### config.mk
export PLATFORM = ihp-sg13g2
export DESIGN_NAME = fetch_unit
export DESIGN_NICKNAME = d
export VERILOG_FILES = /design/src/rtl/fetch_unit.sv
export SDC_FILE = /design/constraint.sdc
export NUM_CORES = 1
export LEC_CHECK = 0
export BUFFER_PORTS_ARGS = -buffer_cell sg13g2_buf_4
export CAP_MARGIN = 20
export CORE_MARGIN = 20
export CORE_UTILIZATION = 56
export DETAILED_ROUTE_END_ITERATION = 10
export PLACE_DENSITY_LB_ADDON = 0.2
export SLEW_MARGIN = 5
export SYNTH_ARGS = -nofsm -noshare
export SYNTH_HDL_FRONTEND = slang
export SYNTH_SLANG_ARGS = --single-unit
### constraint.sdc
create_clock -name clk -period 1.63 [get_ports clk]
set_clock_uncertainty 0.05 [all_clocks]
set_input_delay 0 -clock clk [delete_from_list [all_inputs] [get_ports clk]]
set_output_delay 0 -clock clk [all_outputs]
set_load 0.02 [all_outputs]
### src/rtl/fetch_unit.sv
`timescale 1ns/1ps
// fetch_unit: instruction-fetch stage feeding the decoder.
// Owns the PC and issues word requests over req/gnt + rvalid. Returned words are
// buffered in an in-order FIFO and handed to the decoder with valid/ready. A
// redirect from execute flushes the buffer, drains in-flight fetches and restarts
// at the target.
// Optional feature macro: FETCH_MISALIGN_CHECK_EN (misaligned redirect -> fault + HALT).
module fetch_unit #(
  parameter logic [31:0] RESET_PC   = 32'h0000_0000,
  parameter int unsigned FIFO_DEPTH = 2
) (
  input  logic        clk,
  input  logic        rst_n,
  output logic        imem_req,
  output logic [31:0] imem_addr,
  input  logic        imem_gnt,
  input  logic        imem_rvalid,
  input  logic [31:0] imem_rdata,
  output logic        inst_valid,
  input  logic        inst_ready,
  output logic [31:0] inst,
  output logic [31:0] inst_pc,
  input  logic        redirect_valid,
  input  logic [31:0] redirect_pc,
  output logic        fetch_fault
);

  localparam int unsigned PTR_W = (FIFO_DEPTH > 1) ? $clog2(FIFO_DEPTH) : 1;
  localparam int unsigned CNT_W = $clog2(FIFO_DEPTH + 1);
  localparam int unsigned SUM_W = CNT_W + 1;
  localparam logic [31:0] NOP   = 32'h0000_0013;

  typedef enum logic [1:0] {
    FETCH = 2'd0,
    DRAIN = 2'd1,
    HALT  = 2'd2
  } fetchStateT;

  typedef struct packed {
    logic [31:0] word;
    logic [31:0] addr;
  } fetchEntryT;

  fetchStateT       state;
  logic [31:0]      pc;
  logic [CNT_W-1:0] outstanding;
  logic [CNT_W-1:0] discard;
  logic             fetchEn;
  logic             faultR;

  fetchEntryT       fifoMem [FIFO_DEPTH];
  logic [PTR_W-1:0] wrPtr;
  logic [PTR_W-1:0] rdPtr;
  logic [CNT_W-1:0] count;

  logic             grant;
  logic             pop;
  logic             push;
  logic             creditOk;
  logic [CNT_W-1:0] outNext;
  logic [31:0]      respPc;
  logic [31:0]      redirTarget;
  logic             misaligned;
  logic             faultNext;
  fetchEntryT       pushEntry;

  // Redirect target handling: fault on misalignment, or silently word-align
`ifdef FETCH_MISALIGN_CHECK_EN
  assign misaligned  = redirect_valid && (redirect_pc[1:0] != 2'b00);
  assign redirTarget = redirect_pc;
  assign fetch_fault = faultR;
`else
  logic unusedRedirLsb;
  assign unusedRedirLsb = ^redirect_pc[1:0];
  assign misaligned     = 1'b0;
  assign redirTarget    = {redirect_pc[31:2], 2'b00};
  assign fetch_fault    = 1'b0;
`endif

  // Request/credit, response bookkeeping and decoder-side handshake
  always_comb begin
    creditOk  = (SUM_W'({1'b0, outstanding}) + SUM_W'({1'b0, count})) < SUM_W'(FIFO_DEPTH);
    imem_req  = fetchEn && (state == FETCH) && creditOk && !redirect_valid;
    imem_addr = pc;
    grant     = imem_req && imem_gnt;
    inst_valid = (count != '0);
    pop       = inst_valid && inst_ready;
    // Responses only land in the FIFO when nothing is being discarded and no flush is underway
    push      = imem_rvalid && (state == FETCH) && (discard == '0) && !redirect_valid;
    outNext   = outstanding + CNT_W'(grant) - CNT_W'(imem_rvalid);
    // Live requests since the last redirect are sequential, so the oldest one is pc - 4*outstanding
    respPc    = pc - (32'(outstanding) << 2);
    faultNext = redirect_valid ? misaligned : faultR;
    pushEntry.word = imem_rdata;
    pushEntry.addr = respPc;
    if (inst_valid) begin
      inst    = fifoMem[rdPtr].word;
      inst_pc = fifoMem[rdPtr].addr;
    end else begin
      inst    = NOP;
      inst_pc = 32'h0000_0000;
    end
  end

  // PC, in-flight/discard counters and FETCH/DRAIN/HALT state machine
  always_ff @(posedge clk or negedge rst_n) begin
    if (!rst_n) begin
      state       <= FETCH;
      pc          <= RESET_PC;
      outstanding <= '0;
      discard     <= '0;
      fetchEn     <= 1'b0;
      faultR      <= 1'b0;
    end else begin
      fetchEn     <= 1'b1;
      outstanding <= outNext;
      if (redirect_valid) begin
        pc     <= redirTarget;
        faultR <= misaligned;
      end else if (grant) begin
        pc <= pc + 32'd4;
      end
      unique case (state)
        FETCH: begin
          if (redirect_valid) begin
            // Everything still in flight after this edge must be thrown away
            discard <= outNext;
            if (outNext != '0) begin
              state <= DRAIN;
            end else if (misaligned) begin
              state <= HALT;
            end
          end
        end
        DRAIN: begin
          if (imem_rvalid && (discard != '0)) begin
            discard <= discard - CNT_W'(1);
          end
          if (discard == '0) begin
            state <= faultNext ? HALT : FETCH;
          end
        end
        HALT: begin
          if (redirect_valid && !misaligned) begin
            state <= FETCH;
          end
        end
        default: state <= FETCH;
      endcase
    end
  end

  // FIFO pointers and occupancy; a redirect empties the buffer
  always_ff @(posedge clk or negedge rst_n) begin
    if (!rst_n) begin
      wrPtr <= '0;
      rdPtr <= '0;
      count <= '0;
    end else if (redirect_valid) begin
      wrPtr <= '0;
      rdPtr <= '0;
      count <= '0;
    end else begin
      if (push) begin
        wrPtr <= wrPtr + PTR_W'(1);
      end
      if (pop) begin
        rdPtr <= rdPtr + PTR_W'(1);
      end
      count <= count + CNT_W'(push) - CNT_W'(pop);
    end
  end

  // FIFO storage, written on accepted responses
  always_ff @(posedge clk) begin
    if (push) begin
      fifoMem[wrPtr] <= pushEntry;
    end
  end

  // The credit rule must keep the buffer from ever overflowing
  assert property (@(posedge clk) disable iff (!rst_n)
                   !(push && (count == CNT_W'(FIFO_DEPTH))));

endmodule

Yosys cells after proc, flatten, opt, wreduce, memory -nomap -nowiden
Memories as Yosys holds them, arrays and structs flattened.
Index checks and enable logic that the tools add are counted.
Widths: inputs -> output; s select.
- output and inout port bits: 99
- memory bits (writable): 128
- memories kept: 1
- register bits after elaboration: 44
- bits of input ports: 70
- multiplexer cells: 21
- equal/unequal tests: 7
- order comparisons: 1
- add/sub/neg operators: 10
- reductions and logical operators: 21
- memories (name ; depth ; bits a word ; read ports ; clocked after Yosys merged registers in ; write ports ; RTL line ; RTL):
    fifoMem ; 2 ; 64 ; 1 ; 0 ; 1 ; 51 ; fetchEntryT fifoMem [FIFO_DEPTH];
- operator list (operator ; number):
    $mux 32 ; 4
    $add 32x3->32 const B ; 1
    $sub 32x4->32 ; 1
    $mux 2 ; 8
    $reduce_bool 2->1 ; 7
    $logic_and 1x1->1 ; 9
    $ne 2x2->1 const B ; 4
    $mux 1 ; 7
    $pmux 2 s3 ; 1
    $add 2x1->2 ; 2
    $logic_not 2->1 ; 2
    $pmux 2 s2 ; 1
    $reduce_and 4->1 ; 1
    $sub 2x1->2 ; 2
    $add 2x2->3 ; 1
    $lt 3x2->1 const B ; 1
    $reduce_and 3->1 ; 1
    $add 1x1->1 const B ; 2
    $eq 2x1->1 const B ; 1
    $eq 2x2->1 const B ; 1
    $ne 2x1->1 const B ; 1
    $sub 2x1->2 const B ; 1
    $logic_not 1->1 ; 1

Depth between registers and ports, before layout
Gate-level depths: netlist of the first run.
- word-level depth: 11
- depth in mapped cells: 10

Worst setup path before layout of the first run
No wires, ideal clock.
- path type: flip-flop to flip-flop
- start point: register pc[4], in the netlist imem_addr[4]
- end point: register pc[28], in the netlist imem_addr[28]
- slack: 54 ps
- cell stages (with the launch flop): 9
- data arrival time: 1400 ps
- required time: 1454 ps
- path through: dfrbpq_1 buf_8 nand4_1 or4_1 buf_4 nor4_1 and3_1 xnor2_1 o21ai_1
- word-level cells in the longest chain between the ends: 3
- ends and longest elaborated chain (what ; RTL line ; RTL):
    from (decl) ; 45 ; logic [31:0] pc;
    from (signal assigned) ; 118 ; pc <= redirTarget;
    from (signal assigned) ; 121 ; pc <= pc + 32'd4;
    $add 32x3->32 ; 121 ;
    $mux 32 ; 120 ; end else if (grant) begin
    $mux 32 ; 117 ; if (redirect_valid) begin
No other way between the ends. The select of a mux whose other input is x is not followed.
A chain may end at the register's enable or synchronous reset.

Final worst setup path of the first run
- start point: register count[1]
- end point: register pc[17], in the netlist imem_addr[17]
- word-level cells in the longest chain between the ends: 6
- ends and longest elaborated chain (what ; RTL line ; RTL):
    from (decl) ; 54 ; logic [CNT_W-1:0] count;
    from (signal assigned) ; 170 ; count <= count + CNT_W'(push) - CNT_W'(pop);
    $add 2x2->3 ; 82 ; creditOk = (SUM_W'({1'b0, outstanding}) + SUM_W'({1'b0, count})) < SUM_W'(FIFO_DEPTH);
    $lt 3x2->1 ; 82 ;
    $logic_and 1x1->1 (2 in series) ; 83 ; imem_req = fetchEn && (state == FETCH) && creditOk && !redirect_valid;
    $logic_and 1x1->1 ; 85 ; grant = imem_req && imem_gnt;
    $reduce_bool 2->1 (no line) ; - ;
No other way between the ends.

==> impl_results.md, run 1 <==
* Syn. warnings at 1
* Critical path's largest stage delay at about 400 ps
* Commonest non-fill, non-tap cell in the layout: nand2_1
* Synth-to-layout area growth at 40.5%
* Final hold violation count at 0
* PwrDens at about 690 nW/µm²
* I/O Buffers at 161
* CP Capture Type: flip-flop
* CP Class: reg -> reg
* Crit-path max FO at 5
* Crit path time final at about 1600 ps
* Tap cell count at 0
* Layout cell share with drive strength beyond 1 at 0.181
* DP Worst Slack at 44.1 ps
* Measured slew at the worst slew-check pin at 285 ps
* Antenna violations before repair at 0
* WP buf/inv at 3
* Worst-case clock buffer depth at 3
* Post-synth top area share at 0.522
* Die Y at 207 µm
* FF+latch area at 8130 µm²
* Metal4 wire len at 706 µm
* Initial DRT Pass Iterations at 5
* Dpl hpwl at 24300 µm
* Post-route clock period utilization at 0.968
* Most frequent cells in the layout: nand2_1, dfrbpq_1, buf_4
* Diode count at 0
* Core footprint at 27100 µm²
* CTS Buf Count at 49
* Die W at 207 µm
* Synth cell types at 33
* Via-to-Cell Ratio at between 5 and 6
* Pin count of the biggest net entering global routing at 17
* Vias in the first global route at 7819
* Final setup violation count at 0
* Die area at 42800 µm²
* Synthesized area at between 15000 and 20000 µm²
* Site Rows at between 40 and 50
* WL Metal3 at around 15000 µm
* Failing checks: fanout limit
* Antenna-violating nets left at 0
* Clk slew on worst S/H paths at 30 ps
* Wirelength per Cell at ~24 µm
* Global route overflow at 0
* Outcome: complete, but fails checks
* Remaining routing DRC violations at 0
* Hold crit path type: in -> reg
* Crit path DAT at about 1800 ps
* CTS tree: built
* Startpoint types: flip-flop
* Sequential element share of the synthesized area at 0.522
* Crit path max-delay family: buffers and inverters
* GPL Wtd Cong at 0.542
* Post-route insts no fill at 1380
* Slew Limit Headroom at 0.886
* Initial detailed-routing violation count at 364
* First-pass GRT wire length at slightly above 50000 µm
* WHS at 128 ps
* Max-fanout violation count at 1
* Critical Path, Cell by Cell: nor3_2, nand4_1, buf_2, buf_1, nor2_1, a22oi_1, dlygate4sd3_1, nand2_1
* Cells after synthesis at just over 900
* Placed Cells at 1239
* Main synth FF type: dfrbpq_1
* Clock sink count at between 150 and 200
* Final WS setup at 51.8 ps
* GRT Util Overall at 0.104
* Peak supply drop at 9160 µV
* Peak Freq at 0.634 GHz
* Max-cap violations at 0
* Routed WL at 33700 µm
* Number of placed I/O pins at 169
* Worst-Skew Late Latency at 370 ps
* FILL cells at 968
* Clock tree root buffer cell: buf_8
* Top post-synthesis cells by area: dfrbpq_1, nand2_1, mux2_1, o21ai_1, nand2b_1
* Seq cells post-synth at approximately 170
* Leakage power at 531 nW
* Worst path slowest cell: dlygate4sd3_1
* Syn avg cell area at 16.8 µm²
* Required time of the critical path at 1830 ps
* Initial core utilization at 0.576
* Slew Viols, Final at 0
* Wl on Metal2 at 18400 µm
* Area of the multi-input gates at approximately 6700 µm²
* Via count at 7606
* Cell taking the most area after synthesis: dfrbpq_1
* Overall power at 15.1 mW
* Setup_tns at 0 ps
* Number of nets in the layout at 1446
* H-tree depth at 5
## power by group
part / switching, mW / internal, mW / total, mW
clock: 1.34 / 2.92 / 4.26
sequential: 0.517 / 7.38 / 7.90
combinational: 1.48 / 1.47 / 2.95
total: 3.33 / 11.8 / 15.1
## final timing paths
check / slack, ps / cells past startpoint / to / startpoint
worst max register to register: 50 / 8 / imem_addr[17] / count[1]
worst max-delay path: 50 / 8 / imem_addr[17] / count[1]
worst min register to register: 230 / 2 / fifoMem[1][11] / fifoMem[1][11]
min in group asynchronous: 340 / 3 / imem_addr[21] / rst_n
worst min-delay path: 130 / 4 / imem_addr[10] / redirect_pc[10]
max in group asynchronous: 860 / 4 / rdPtr / rst_n
## cell families (layout without fill, tap and decap cells)
| kind of cell | Yosys count | after routing | synth area share |
|---|---|---|---|
| buffers and inverters | 106 | 430 | 0.0536 |
| multiplexers | 67 | 67 | 0.0780 |
| AND/OR/NAND/NOR | 362 | 362 | 0.196 |
| AO/OA/AOI/OAI | 174 | 174 | 0.102 |
| flip-flops | 166 | 166 | 0.522 |
| XOR/XNOR | 51 | 51 | 0.0475 |
| other | 2 | 130 | 0.000931 |
## sequential cells by signal, indices dropped and copies added (netlist names)
signal,count
rdPtr,1
outstanding,2
wrPtr,1
count,2
fetchEn,1
faultR,1
fifoMem,124
discard,2
imem_addr,30
state,2
## Yosys cell counts, drive strengths merged, types with 5 or more instances
cell type and count:
nand2 174, dfrbpq 166, o21ai 103, buf 94, nand2b 69, mux2 67, a21oi 63, xnor2 31
nor2 26, nand3 23, xor2 20, nor3 17, inv 12, nor2b 11, nand4 10, a22oi 7
nor4 7, and2 5, or2 5
## layout make-up
cell class	instances	area share
clock buffers	49	0.0687
repair buffers	363	0.208
inverters	12	0.00298
tie cells	130	0.0431
clock inverters	6	0.00149
multi-input cells	654	0.304
flip-flops and latches	166	0.371
## tightest hold or removal path, cell delays in order
cell	delay, ps
dlygate4sd3_1	370
buf_4	80
nand2_1	40
o21ai_1	40
## metrics by stage
step	utilization	cell area (µm²)
4_1_cts	0.802	21700
6_report	0.809	21900
5_1_grt	0.809	21900
3_3_place_gp	0.701	19000
3_5_place_dp	0.701	19000
2_1_floorplan	-	16500
## routing by layer
layer   vias up  share of wire  track usage
Metal3      143           0.43        0.159
Metal1     3995              -            -
Metal4        0          0.021     0.000420
Metal2     3468           0.54        0.266
Metal5        -              0            0
## what timing repair did
| item | CTS | global route |
|---|---|---|
| setup endpoints to repair | 14 | 67 |
| gates resized for setup | 1 | 16 |
| endpoints found under the hold margin | 127 | 1 |
| pin swaps | 0 | 9 |
| hold buffers | 73 | 1 |
| setup buffers | 0 | 12 |
No activity file was read; power rests on OpenSTA's default activity.
==> inputs of run 2 (changes only) <==
- GPL_TIMING_DRIVEN: default -> 0
- SETUP_SLACK_MARGIN: default -> 0.15
==> run 2 against run 1 <==
Against the previous run:
- the run ends with fanout limit, setup timing unresolved
- utilization rose by 9.6 points
- sequential share of layout area fell by 3.9 points
- hold slack worse by 54 ps
- design area grew 12%
- critical endpoint is now state[1]
==> impl_results.md, run 2 (synthesized netlist as in run 1, its figures left out) <==
* Comb power frac at 0.246
* Dpl hpwl at 27000 µm
* Slew Limit Headroom at 0.880
* Via-to-Cell Ratio at 6.08
* FF+latch area at 8140 µm²
* Placement Cell Area at 19300 µm²
* Leakage power at approximately 450 nW
* Final WS setup at -210 ps
* Hold crit path type: in -> reg
* PwrDens at 664 nW/µm²
* R2R Path Start: state[0]
* I/O Buffers at 159
* Crit-path max FO at 6
* Post-route insts no fill at 1504
* CP Capture Type: flip-flop
* Hold path endpoint: imem_addr[3]
* Levels on crit path at 20
* Flop-to-flop setup slack at -210 ps
* Finished layout cell area at around 24000 µm²
* CTS Buf Count at 49
* DP Worst Slack at -355 ps
* Global route overflow at 0
* Wirelength per Cell at 31.0 µm
* WL Metal3 at between 15000 and 20000 µm
* Max-fanout violation count at 1
* Worst reg2reg endpoint: state[1]
* Die Y at 207 µm
* GRT Util Overall at 0.124
* Crit path time final at 1840 ps
* First-pass GRT wire length at 60800 µm
* Pin count of the biggest net entering global routing at 17
* Slew Viols, Final at 0
* Max FFs per register at 124
* Startpoint types: flip-flop
* Grt Metal2 use at 0.325
* Post-Route Utilization at 0.905
* Commonest non-fill, non-tap cell in the layout: buf_4
* Failing checks: fanout limit, setup timing
* Initial core utilization at 0.576
* CTS tree: built
* RSZ-0062 raised after global routing: true
* FILL cells at 678
* Clock tree root buffer cell: buf_8
* Max-cap violations at 0
* WHS at 74.2 ps
* Remaining routing DRC violations at 0
* Antenna violations before repair at 0
* Most frequent cells in the layout: buf_4, nand2_1, dfrbpq_1
* Worst path slowest cell: dfrbpq_1
* Layout cell share with drive strength beyond 1 at 0.263
* Worst-Skew Late Latency at roughly 380 ps
* Outcome: complete, but fails checks
* Critical path's largest stage delay at 170 ps
* Final hold violation count at 0
* Placed Cells at 1274
* Die W at around 210 µm
* Overall power at 16.3 mW
* Hold path cells at 6
* Core footprint at 27100 µm²
* Setup_tns at -2020 ps
* Tap cell count at 0
* Vias in the first global route at 8540
* Antenna-violating nets left at 0
* Number of nets in the layout at 1570
* Metal3 usage at 0.182
* Initial DRT Pass Iterations at 5
* Number of placed I/O pins at about 170
* Grt peak-use layer: Metal2
* Wl on Metal2 at 24800 µm
* Critical Path, Cell by Cell: buf_2, buf_8, nor2_2, buf_1, buf_1, buf_1, buf_1, buf_1, buf_1, buf_1, buf_1, buf_1, buf_1, buf_1, buf_2, buf_2, buf_2, buf_2, nand2_2, o21ai_1
* Crit path max-delay family: buffers and inverters
* Worst R2R Path Depth at 20
* Post-route clock period utilization at 1.13
* GPL Wtd Cong at 0.546
* Final setup violation count at 28
* Switch share at 0.244
* Hold_sp: imem_gnt
* Clock sink count at 166
* Clock Power Share at 0.269
* Site Rows at 43
* Metal4 wire len at 3590 µm
* Initial detailed-routing violation count at 686
* Peak supply drop at roughly 19000 µV
* Worst-case clock buffer depth at 3
* Peak Freq at 0.544 GHz
* Most common cell on crit path: buf_1
* WP buf/inv at 17
* Clk slew on worst S/H paths at 30 ps
* Via count at 9151
* Measured slew at the worst slew-check pin at between 300 and 400 ps
* Sw Pwr at roughly 4.0 mW
* CP Class: reg -> reg
* Metal4 Usage GRT at 0.00913
* Die area at between 40000 and 50000 µm²
* Required time of the critical path at roughly 1800 ps
* Routed WL at 46600 µm
* Area of the multi-input gates at 6910 µm²
* Seq pwr share at 0.485
* Biggest register: fifoMem
* Synth-to-layout area growth at 57.1%
* Crit path DAT at 2030 ps
* Internal power at 12.3 mW
* Diode count at 0
* H-tree depth at 5
-- run 2: changes by cell type in the layout (fill, tap and decap cells not counted), moves of 7 or more --
cell	delta
dlygate4sd3_1	-7
buf_16	+16
nand2_1	-13
buf_1	+39
buf_8	+50
a21oi_1	-15
nand2_2	+13
a21oi_2	+15
buf_2	+22
-- run 2: worst max path at each step --
stage          slack, ps           from              to
6_report            -210       state[0]        state[1]
3_5_place_dp        -360       state[0]  fifoMem[1][62]
4_1_cts              -60   imem_addr[8]  fifoMem[1][27]
5_1_grt             -260       state[0]        state[1]
3_3_place_gp        -130       state[0]  fifoMem[0][57]
2_1_floorplan        170  imem_addr[10]  fifoMem[1][21]
-- run 2: what timing repair did --
item,in CTS,in global routing
pin swaps,46,53
setup buffers,62,46
gates resized for setup,130,149
setup endpoints to repair,205,195
hold endpoints to repair,100,0
hold buffers,67,0
-- run 2: area by class of cell --
type / instances / area share
plain buffers: 94 / 0.0539
clock buffers: 49 / 0.0614
clock inverters: 6 / 0.00133
inverters: 12 / 0.00289
multi-input cells: 654 / 0.282
flip-flops and latches: 166 / 0.332
tie cells: 130 / 0.0385
repair buffers: 393 / 0.228
-- run 2: worst reg2reg max path, stage delays in order, from the launching register on --
cell      delay [ps]
dfrbpq_1         170
buf_2             90
buf_8             80
nor2_2            90
buf_1            100
buf_1             70
buf_1             70
buf_1             70
buf_1             70
buf_1             90
buf_1            100
buf_1             80
buf_1             60
buf_1             70
buf_1             70
buf_2             70
buf_2             70
buf_2             70
buf_2             80
nand2_2           50
o21ai_1           50
-- run 2: power by group through the flow --
stage	Sequential, mW	Combinational [mW]	Clock [mW]
finish	7.90	4.00	4.38
global route	7.97	4.27	4.57
CTS	7.82	3.40	4.32
detailed placement	7.86	2.96	0
global placement	7.79	2.79	0
floorplan	7.76	1.89	0
-- run 2: layer usage --
metal	vias to the layer above	part of all wire
Metal1	4247	-
Metal2	4352	0.53
Metal3	552	0.39
Metal4	0	0.077
Metal5	-	0
